### config.mk
export PLATFORM = ihp-sg13g2
export DESIGN_NAME = mio_arbiter
export DESIGN_NICKNAME = d
export VERILOG_FILES = /design/src/rtl/mio_arbiter.sv
export SDC_FILE = /design/constraint.sdc
export NUM_CORES = 1
export LEC_CHECK = 0
export BUFFER_PORTS_ARGS = -buffer_cell sg13g2_buf_2
export CAP_MARGIN = 10
export CORE_ASPECT_RATIO = 1.4
export CORE_MARGIN = 20
export CORE_UTILIZATION = 40
export DETAILED_ROUTE_END_ITERATION = 8
export MAX_ROUTING_LAYER = Metal4
export PLACE_DENSITY = 0.79
export RECOVER_POWER = 100
export SLEW_MARGIN = 20
export SYNTH_ARGS = -nofsm -noshare
export SYNTH_HDL_FRONTEND = slang
export SYNTH_SLANG_ARGS = --single-unit
export TNS_END_PERCENT = 100
### constraint.sdc
create_clock -name clk -period 1.5 [get_ports clk]
set_clock_uncertainty 0.2 [all_clocks]
set_input_delay 0.075 -clock clk [delete_from_list [all_inputs] [get_ports clk]]
set_output_delay 0.075 -clock clk [all_outputs]
set_load 0.05 [all_outputs]
### src/rtl/mio_arbiter.sv
// rtl/mio_arbiter.sv - two-master, one-slave memory bus arbiter with ack timeout
module mio_arbiter #(
  parameter int AW         = 32,
  parameter int DW         = 32,
  parameter int TIMEOUT    = 255,
  parameter int FIXED_PRIO = 0
) (
  input  logic          clk,
  input  logic          reset,
  input  logic          m0_req,
  input  logic          m0_we,
  input  logic [AW-1:0] m0_addr,
  input  logic [DW-1:0] m0_wdata,
  output logic          m0_ready,
  input  logic          m1_req,
  input  logic          m1_we,
  input  logic [AW-1:0] m1_addr,
  input  logic [DW-1:0] m1_wdata,
  output logic          m1_ready,
  output logic [DW-1:0] rdata,
  output logic          bus_err,
  output logic [1:0]    grant,
  output logic          mem_en,
  output logic          mem_we,
  output logic [AW-1:0] mem_addr,
  output logic [DW-1:0] mem_wdata,
  input  logic [DW-1:0] mem_rdata,
  input  logic          mem_ack
);

  // Last ACCESS cycle index before the access is abandoned
  localparam logic [7:0] WAIT_LAST = 8'(TIMEOUT - 1);

  typedef enum logic [1:0] {
    ST_IDLE   = 2'd0,
    ST_ACCESS = 2'd1,
    ST_DONE   = 2'd2
  } state_t;

  state_t     state;
  state_t     state_next;
  logic       last_m1;
  logic [7:0] wait_cnt;
  logic       any_req;
  logic       win_m1;
  logic       wait_expired;

  // State register
  always_ff @(posedge clk) begin
    if (reset) state <= ST_IDLE;
    else       state <= state_next;
  end

  // Next-state: issue on any request, finish on ack or timeout, one DONE cycle
  always_comb begin
    state_next = state;
    case (state)
      ST_IDLE:   if (any_req) state_next = ST_ACCESS;
      ST_ACCESS: if (mem_ack || wait_expired) state_next = ST_DONE;
      ST_DONE:   state_next = ST_IDLE;
      default:   state_next = ST_IDLE;
    endcase
  end

  // Arbitration winner and timeout detection
  always_comb begin
    any_req      = m0_req | m1_req;
    // m1 wins alone, or on a tie in round-robin mode when m0 was served last
    win_m1       = m1_req & (~m0_req | ((FIXED_PRIO == 0) & ~last_m1));
    wait_expired = (wait_cnt == WAIT_LAST);
  end

  // Registered bus strobes, owner tracking, completion pulses and read data
  always_ff @(posedge clk) begin
    if (reset) begin
      grant     <= 2'b00;
      mem_en    <= 1'b0;
      mem_we    <= 1'b0;
      mem_addr  <= '0;
      mem_wdata <= '0;
      rdata     <= '0;
      m0_ready  <= 1'b0;
      m1_ready  <= 1'b0;
      bus_err   <= 1'b0;
      wait_cnt  <= 8'd0;
      last_m1   <= 1'b1;
    end else begin
      case (state)
        ST_IDLE: begin
          if (any_req) begin
            mem_en    <= 1'b1;
            mem_we    <= win_m1 ? m1_we    : m0_we;
            mem_addr  <= win_m1 ? m1_addr  : m0_addr;
            mem_wdata <= win_m1 ? m1_wdata : m0_wdata;
            grant     <= win_m1 ? 2'b10    : 2'b01;
            last_m1   <= win_m1;
            wait_cnt  <= 8'd0;
          end
        end
        ST_ACCESS: begin
          if (mem_ack) begin
            if (!mem_we) rdata <= mem_rdata;
            mem_en   <= 1'b0;
            mem_we   <= 1'b0;
            m0_ready <= grant[0];
            m1_ready <= grant[1];
          end else if (wait_expired) begin
            if (!mem_we) rdata <= '0;
            mem_en   <= 1'b0;
            mem_we   <= 1'b0;
            m0_ready <= grant[0];
            m1_ready <= grant[1];
            bus_err  <= 1'b1;
          end else begin
            wait_cnt <= wait_cnt + 8'd1;
          end
        end
        ST_DONE: begin
          m0_ready <= 1'b0;
          m1_ready <= 1'b0;
          bus_err  <= 1'b0;
          grant    <= 2'b00;
        end
        default: begin
          grant  <= 2'b00;
          mem_en <= 1'b0;
        end
      endcase
    end
  end

endmodule

==> out/qor.txt, run 1 <==
Tot GR Track Use = 0.179
layout cell share with drive strength beyond 1 = 0.216
fin cells = 1,190
routed vias = 6,897
Die ar. = 37,700 um2
post-route minimum period = 1460 ps
Seq/Total Area, Yosys = 0.592
R2R cell count = 7
CP max FO = 8
maxcap violations = 0
period utilization = 0.973
Synth cell types = 29
Crit. End Element = register
Hold Crit Endpoint = rdata[6]
hold path depth = 4
# H-tree levels = 5
max incr delay on CP = 200 ps
Reg-to-Reg End = rdata[25]
first-pass GRT wire length = 52,800 um
largest net degree at the start of global routing = 17
Setup-failing EPs final = 0
Synth top cells by count = 114 x dfrbpq_1, 104 x a21oi_1, 104 x nand2_1
# Taps = 0
Final Hold Violating Endpoints = 0
CTS sink count = 114
initial DRC count = 589
Inst Count DP = 947
WL per Instance = 31.7 um
CP arrival = 1490 ps
power per cell area = 607 nW/um2
CTS tree = done
antenna viol nets, final = 0
CP top delay family = compound AO/OA/AOI/OAI gates
IO buf count = 269
Critical Path RT = 1530 ps
die width = 170 um
Pleak = 0.531 uW
Remaining DRCs = 0
hpwl dp = 22,000 um
Synth top area share = 0.592
CP Class = register to register
pins over their fanout limit = 1
TritonCTS Buffers = 49
placed inst area = 12,900 um2
r2r setup slk = 40 ps
Cells after Synth = 537
total grt overflow = 0
top-count cell post-synth = dfrbpq_1
CP max-delay cell = dfrbpq_2
Post-Syn Area per Cell = 17.6 um2
later-pin clock latency in the skew report = 360 ps
Synth Warn # = 1
Hold Crit Class = primary input to register
pins over their slew limit = 0
Max Fclk = 685 MHz
Antenna diodes = 0
vias in the first global route = 6,630
vias per std cell = 5.80
critical path buffer and inverter count = 2
reg2reg start = wait_cnt[4]
Layout Nets = 1,345
I/O pins = 270
CTS root buffer = buf_8
crit path launch type = register
# rows = 47
TritonRoute pass-1 iters = 4
ys flop type = dfrbpq_1
synthesized flop and latch total = 114
setup_tns = 0 ps
Die Ht = 222 um
Yosys top cell by area = dfrbpq_1
worst IR drop on VDD = 8.25 mV
Hold Crit Start = mem_rdata[6]
CP Cell Sequence = nand3_1, nor4_2, o21ai_1, buf_4, buf_4, o21ai_1, a21oi_2
CTS clk-pin slew, worst paths = 30 ps
core area = 23,000 um2
final instance area = 17,200 um2
outcome = finished, violations left
slew margin rel. = 0.894
Cell Area, Synth = 9440 um2
initial antenna violation count = 0
violated checks = fanout limit
synthesis-to-layout area growth = 81.9%
routability cong. = 0.769
Starting Density = 0.410
Worst-Margin Slew = 266 ps
Post-Route WL = 37,700 um
ranking of synthesized cells by area = dfrbpq_1 59%, a21oi_1 10%, nand2_1 8.0%
Bufs on Longest Clock Path = 3
RSZ-0062 raised after global routing = true
-- cell type report --
class	instances	area, um2
Timing Repair Buffer	526	5780
Clock inverter	14	76.2
Multi-Input combinational cell	367	3370
Tie cell	114	827
Fill cell	988	5840
Clock buffer	49	1500
Sequential cell	114	5590
Inverter	6	32.7
-- worst register-to-register path, delay by kind of cell, from the launching register on --
| kind | cells | stage delay [ps] |
|---|---|---|
| compound gates | 3 | 380 |
| simple gates | 2 | 330 |
| buf+inv | 2 | 230 |
| flops | 1 | 200 |
-- kinds of logic after synthesis --
family                    after synthesis  share of synthesized area
AOI/OAI and AO/OA                     212                      0.217
xor gates and xnor gates                5                    0.00769
buffers and inverters                  55                     0.0550
DFF                                   114                      0.592
muxes                                   4                    0.00769
other                                   1                   0.000769
and+or+nand+nor                       146                      0.121
-- per-layer routing --
layer   global-route usage  vias to the layer above  wire length, um
Metal2               0.357                     3241            19500
Metal1                   -                     3167                -
Metal5                   -                        -                0
Metal3               0.168                      489            14400
Metal4              0.0174                        0             3810
-- what timing repair did --
item                                    in CTS  in global routing
hold endpoints to repair                   114                  0
resized for setup                            0                 23
hold buffers                               167                  0
setup buffers                                0                 14
endpoints found under the setup margin       0                 60
-- state kept, by name (all words and copies together), names as in the netlist --
register   flops
mem_addr      32
mem_wdata     32
rdata         32
wait_cnt       8
grant          2
state          2
bus_err        1
last_m1        1
m0_ready       1
m1_ready       1
mem_en         1
mem_we         1
-- per-stage QoR --
step                setup slack, ps  power [uW]  hold WS (ps)  utilization
floorplan                       225        5180         -19.2            -
CTS                            24.9       10300          37.2        0.746
detailed placement             56.7        5630          45.0        0.559
global route                  -87.3       10700          52.2        0.746
finish                         40.5       10400          68.7        0.746
global placement                110        5610          45.0        0.559
-- report_power, final --
| group | total [uW] | switching (uW) | internal, uW |
|---|---|---|---|
| clock | 4480 | 1300 | 3180 |
| sequential | 4470 | 90.9 | 4380 |
| combinational | 1480 | 872 | 605 |
| total | 10400 | 2260 | 8170 |
-- cell usage in the layout (no fill, tap or decap), types with 16 or more instances in the layout --
master	netlist	layout
buf_8	6	36
nand2_1	104	103
o21ai_1	42	42
tiehi	1	114
dfrbpq_1	114	112
buf_2	14	182
inv_1	6	20
buf_16	0	16
a22oi_1	64	64
a21oi_1	104	99
dlygate4sd3_1	0	167
buf_1	28	164
-- how the worst max path moves through the flow --
stage | startpoint | end | slack, ps | depth (start not counted)
floorplan | wait_cnt[4] | rdata[0] | 230 | 7
global placement | wait_cnt[4] | rdata[6] | 110 | 7
global route | wait_cnt[4] | rdata[25] | -90 | 7
CTS | wait_cnt[4] | rdata[24] | 20 | 7
finish | wait_cnt[4] | rdata[25] | 40 | 7
detailed placement | wait_cnt[5] | rdata[3] | 60 | 7
Power figures use the tool's default switching activity.
==> run 2: changes to the inputs <==
--- a/config.mk
+++ b/config.mk
@@ -8,7 +8,7 @@
 export BUFFER_PORTS_ARGS = -buffer_cell sg13g2_buf_2
 export CAP_MARGIN = 10
 export CORE_ASPECT_RATIO = 1.4
-export CORE_MARGIN = 20
+export CORE_MARGIN = 30
 export CORE_UTILIZATION = 40
 export DETAILED_ROUTE_END_ITERATION = 8
 export MAX_ROUTING_LAYER = Metal4
==> run 2 against run 1 <==
The run still ends with fanout limit unresolved. Sequential share of layout area up 0.11 points. Sequential power about the same. Power down 0.53%. Register-to-register slack better by 50 ps. Clock power down 0.9%. Global-route usage down 2.9 points. Maximum frequency up 2.2%. Final area down 0.39%. Critical path depth up 2. Non-clock buffer count down 3. First-iteration DRC count down 3.6%. Sequential cell count unchanged. Critical path type is now primary input to register. Highest routed layer unchanged.
==> out/qor.txt, run 2 (synthesis results as in run 1) <==
outcome = finished, violations left
violated checks = fanout limit
r2r setup slk = 90 ps (+50 ps)
layout cell share with drive strength beyond 1 = 0.206 (-0.00956)
pins over their slew limit = 0 (unchanged)
CP max-delay cell = dlygate4sd3_1
commonest non-fill, non-tap cells in the layout = 181 x buf_2, 167 x dlygate4sd3_1, 166 x buf_1, 114 x dfrbpq_1, 114 x tiehi
TritonCTS Buffers = 49 (unchanged)
hpwl dp = 24,200 um (+10%)
Bufs on Longest Clock Path = 3 (unchanged)
Pleak = 0.574 uW (+8.0%)
Post-Route WL = 37,800 um (+0.21%)
CTS tree = done
later-pin clock latency in the skew report = 360 ps (about the same)
Layout Nets = 1,342 (-0.22%)
CP Cell Sequence = dlygate4sd3_1, buf_2, nor2_1, nand2b_1, buf_4, buf_4, buf_1, a22oi_1, a21oi_1
Setup-failing EPs final = 0 (unchanged)
initial DRC count = 568 (-3.6%)
Crit. End Element = register
routability cong. = 0.749 (-2.6%)
total grt overflow = 0 (unchanged)
period utilization = 0.952 (-0.0209)
Final WS setup = 71.8 ps (+31.3 ps)
WL per Instance = 31.8 um (+0.47%)
Worst Hold Slack = 66.3 ps (-2.41 ps)
commonest non-fill, non-tap cell in the layout = buf_2
Worst-Margin Slew = 273 ps (+7.28 ps)
I/O pins = 270 (unchanged)
# H-tree levels = 5 (unchanged)
Final Hold Violating Endpoints = 0 (unchanged)
DP Worst Slack = 90.7 ps (+34.0 ps)
# Taps = 0 (unchanged)
crit path launch type = primary input
CP arrival = 1450 ps (-40 ps)
largest registers = mem_addr (32), mem_wdata (32), rdata (32)
vias per std cell = 5.77 (-0.44%)
Die ar. = 45,900 um2 (+22%)
CTS sink count = 114 (unchanged)
IO buf count = 269 (unchanged)
max incr delay on CP = 390 ps (+190 ps)
pins over their fanout limit = 1 (unchanged)
setup_tns = 0 ps (unchanged)
first-pass GRT wire length = 54,100 um (+2.3%)
worst IR drop on VDD = 14.9 mV (+81%)
largest net degree at the start of global routing = 17 (unchanged)
routed vias = 6,849 (-0.70%)
CP max FO = 8 (unchanged)
TritonRoute pass-1 iters = 5 (+1)
maxcap violations = 0 (unchanged)
CTS clk-pin slew, worst paths = 20 ps (about the same)
slew margin rel. = 0.891 (-0.00290)
Hold Crit Class = primary input to register
Starting Density = 0.402 (-0.00855)
Remaining DRCs = 0 (unchanged)
post-route minimum period = 1430 ps (-31.3 ps)
Inst Count DP = 954 (+0.74%)
Max Fclk = 700 MHz (+2.2%)
Tot GR Track Use = 0.150 (-0.0289)
# rows = 48 (+2.1%)
routed length on Metal2 = 19,600 um (+0.41%)
fin cells = 1,187 (-0.25%)
power per cell area = 606 nW/um2 (-0.14%)
Metal3 WL = 14,400 um (about the same)
vias in the first global route = 6,682 (+0.78%)
Critical Path RT = 1520 ps (about the same)
initial antenna violation count = 0 (unchanged)
CP Class = primary input to register
core area = 23,500 um2 (+2.1%)
Antenna diodes = 0 (unchanged)
CP dominant cell by count = buf_4
antenna viol nets, final = 0 (unchanged)
Die Ht = 242 um (+9.0%)
die width = 190 um (+12%)
Metal4 WL = 3800 um (-0.24%)
CTS root buffer = buf_8
synthesis-to-layout area growth = 81.2%
run 2: cell types whose count changed in the layout (fill, tap and decap cells not counted), sizes merged:
cell | before | now
buf | 408 | 405
run 2: power by group:
part / switching [uW] / internal (uW) / total, uW
Sequential: 81.9 / 4380 / 4460
Clock: 1250 / 3180 / 4440
Combinational: 871 / 604 / 1470
run 2: path summary, 6_finish.rpt:
kind / startpoint / to / cells past startpoint
min reg2reg: rdata[26] / rdata[26] / 2
max: m0_req / mem_wdata[11] / 9
min: mem_rdata[15] / rdata[15] / 4
max reg2reg: state[1] / mem_wdata[11] / 7
run 2: routing by layer:
metal	part of all wire	vias to the layer above	GRT usage
Metal5	0	-	-
Metal4	0.10	0	0.0165
Metal3	0.38	466	0.144
Metal2	0.52	3225	0.293
Metal1	-	3158	-
run 2: final cells by class:
type | count | area (um2)
flip-flops and latches | 114 | 5580
fillers | 995 | 6400
repair buffers | 523 | 5750
multi-input cells | 367 | 3340
clock buffers | 49 | 1500
clock inverters | 14 | 76.2
inverters | 6 | 32.7
tie cells | 114 | 827
run 2: stage by stage:
step                      instance area [um2]  total power (uW)  utilization
after floorplan                         10300              5180            -
after global placement                  12900              5640        0.551
after detailed placement                12900              5660        0.551
after CTS                               17300             10300        0.734
after global routing                    17100             10700        0.728
final                                   17100             10400        0.728
run 2: critical path, delay by kind of cell:
family	cells	cell delay (ps)
compound gates	2	240
simple gates	2	220
buf+inv	5	910
run 2: timing repair:
action,in CTS,in global routing
setup buffers,0,3
hold buffers,167,0
gates resized for setup,0,3
setup endpoints to repair,0,13
hold endpoints to repair,114,0
==> run 3: changes to the inputs <==
--- a/config.mk
+++ b/config.mk
@@ -5,6 +5,7 @@
 export SDC_FILE = /design/constraint.sdc
 export NUM_CORES = 1
 export LEC_CHECK = 0
+export ABC_AREA = 1
 export BUFFER_PORTS_ARGS = -buffer_cell sg13g2_buf_2
 export CAP_MARGIN = 10
 export CORE_ASPECT_RATIO = 1.4
@@ -12,7 +13,7 @@
 export CORE_UTILIZATION = 40
 export DETAILED_ROUTE_END_ITERATION = 8
 export MAX_ROUTING_LAYER = Metal4
-export PLACE_DENSITY = 0.79
+export PLACE_DENSITY = 0.78
 export RECOVER_POWER = 100
 export SLEW_MARGIN = 20
 export SYNTH_ARGS = -nofsm -noshare
==> run 3 against run 2 <==
The flow still finishes with violations (fanout limit). Wire length rose by 8.9%. Maximum frequency is 2.9% lower. Critical path depth shrank 1. Hold slack got worse by 27 ps. Final cell count up 8.3%. Largest cell class unchanged. Critical path type is now register to register. Highest routed layer unchanged. Register-to-register slack lost 60 ps. Die area is 4.0% higher. Global-route usage grew 0.40 points. Final area increased by 4.0%. Sequential power rose by 1%. Critical endpoint is now mem_wdata[10].
==> out/qor.txt, run 3 <==
core area = 24,600 um2 (+4.7%)
routed vias = 7,336 (+7.1%)
power per cell area = 601 nW/um2 (-0.88%)
vias per std cell = 5.70 (-1.1%)
worst IR drop on VDD = 11.2 mV (-25%)
Die Ht = 247 um (+2.1%)
Die ar. = 47,800 um2 (+4.0%)
Remaining DRCs = 0 (unchanged)
pins over their slew limit = 0 (unchanged)
Final Hold Violating Endpoints = 0 (unchanged)
crit path launch type = register
vias in the first global route = 7,452 (+12%)
CTS tree = done
outcome = finished, violations left
# Taps = 0 (unchanged)
post-route minimum period = 1470 ps (+43.0 ps)
final core occ = 0.723 (-0.00509)
synthesized flop and latch total = 114 (unchanged)
r2r setup slk = 30 ps (-60 ps)
ranking of synthesized cells by area = dfrbpq_1 56%, nand2_1 12%, a21oi_1 7.3%
Post-Syn Area per Cell = 16.0 um2 (-9.1%)
slew margin rel. = 0.891 (about the same)
maxcap violations = 0 (unchanged)
CTS clk-pin slew, worst paths = 30 ps (about the same)
Antenna diodes = 0 (unchanged)
Post-Route WL = 41,100 um (+8.9%)
Cells after Synth = 624 (+16%)
layout cell share with drive strength beyond 1 = 0.202 (-0.00423)
routability cong. = 0.803 (+7.3%)
Inst Count DP = 1,045 (+9.5%)
hpwl dp = 25,400 um (+4.9%)
Synth top area share = 0.560 (-0.0315)
Synth top cells by count = 164 x nand2_1, 114 x dfrbpq_1, 80 x a21oi_1
total grt overflow = 0 (unchanged)
largest registers = mem_addr (32), mem_wdata (32), rdata (32)
TritonRoute pass-1 iters = 5 (unchanged)
commonest non-fill, non-tap cells in the layout = 183 x buf_2, 174 x dlygate4sd3_1, 168 x buf_1, 167 x nand2_1
IO buf count = 269 (unchanged)
final instance area = 17,800 um2 (+4.0%)
CTS sink count = 114 (unchanged)
hold path depth = 6 (+2)
first-pass GRT wire length = 58,800 um (+8.8%)
Hold Crit Class = primary input to register
# rows = 49 (+2.1%)
synthesis-to-layout area growth = 78.4%
CTS root buffer = buf_8
Starting Density = 0.405 (+0.00345)
violated checks = fanout limit
WL per Instance = 32.0 um (+0.49%)
placed inst area = 13,500 um2 (+4.6%)
Final WS setup = 28.7 ps (-43.0 ps)
Yosys top cell by area = dfrbpq_1
top-count cell post-synth = nand2_1
Bufs on Longest Clock Path = 3 (unchanged)
Crit. End Element = register
# H-tree levels = 5 (unchanged)
die width = 193 um (+1.9%)
Max Fclk = 680 MHz (-2.9%)
ys flop type = dfrbpq_1
DP Worst Slack = 58.3 ps (-32.4 ps)
pins over their fanout limit = 1 (unchanged)
I/O pins = 270 (unchanged)
Critical Path RT = 1520 ps (about the same)
later-pin clock latency in the skew report = 360 ps (about the same)
largest net degree at the start of global routing = 17 (unchanged)
initial antenna violation count = 0 (unchanged)
Layout Nets = 1,441 (+7.4%)
antenna viol nets, final = 0 (unchanged)
CP arrival = 1490 ps (+40 ps)
initial DRC count = 604 (+6.3%)
Synth cell types = 22 (-24%)
TritonCTS Buffers = 49 (unchanged)
Worst Hold Slack = 39.2 ps (-27.1 ps)
period utilization = 0.981 (+0.0287)
commonest non-fill, non-tap cell in the layout = buf_2
Tot GR Track Use = 0.154 (+0.00398)
Synth Warn # = 1 (unchanged)
Cell Area, Synth = 9980 um2 (+5.6%)
Worst-Margin Slew = 273 ps (-0.857 ps)
CP max FO = 8 (unchanged)
Setup-failing EPs final = 0 (unchanged)
CP Class = register to register
Pleak = 0.601 uW (+4.8%)
R2R cell count = 8 (+1)
Seq/Total Area, Yosys = 0.560 (-0.0315)
fin cells = 1,286 (+8.3%)
-- run 3: cell families after synthesis --
kind of cell           after synthesis  synth area share
other                                1          0.000728
flip-flops                         114             0.560
AO/OA/AOI/OAI                      151             0.149
AND/OR/NAND/NOR                    289             0.233
buffers and inverters               69            0.0569
-- run 3: stage by stage --
step | setup TNS [ps] | total power (uW)
floorplan | 0 | 5320
global placement | 0 | 5830
detailed placement | 0 | 5850
CTS | 0 | 10600
global route | -20.6 | 11000
finish | 0 | 10700
-- run 3: path summary, 6_finish.rpt --
check | startpoint | to
setup / recovery | state[1] | mem_wdata[10]
setup reg to reg | state[1] | mem_wdata[10]
hold reg to reg | m0_ready | m0_ready
hold / removal | m0_req | mem_we
-- run 3: area by class of cell --
class | count | area [um2]
fill | 1052 | 6830
clock inverter | 14 | 76.2
timing repair buffer | 536 | 5920
inverter | 19 | 105
tie | 114 | 827
clock buffer | 49 | 1500
multi-input combinational | 440 | 3780
sequential | 114 | 5580
-- run 3: worst max-delay path: stages, from the launching register on --
cell      delay (ps)
dfrbpq_1         210
nor2_2            70
o21ai_1          130
nor2b_1          140
buf_8            120
buf_2            100
buf_2            140
nand2_1           90
a21oi_1          140
-- run 3: report_power, final --
group	total (uW)	internal (uW)	switching (uW)
sequential	4520	4420	100
clock	4520	3180	1330
combinational	1660	651	1010
total	10700	8250	2440
-- run 3: per-layer routing --
layer,track usage,wire [um],up-vias
Metal2,0.269,19600,3465
Metal5,-,0,-
Metal3,0.178,18500,458
Metal1,-,-,3413
Metal4,0.0107,3020,0
-- run 3: repair_timing --
action	4_1_cts	5_1_grt
setup buffers	0	4
hold buffers	174	0
setup endpoints to repair	0	52
hold endpoints to repair	108	0
resized for setup	0	16
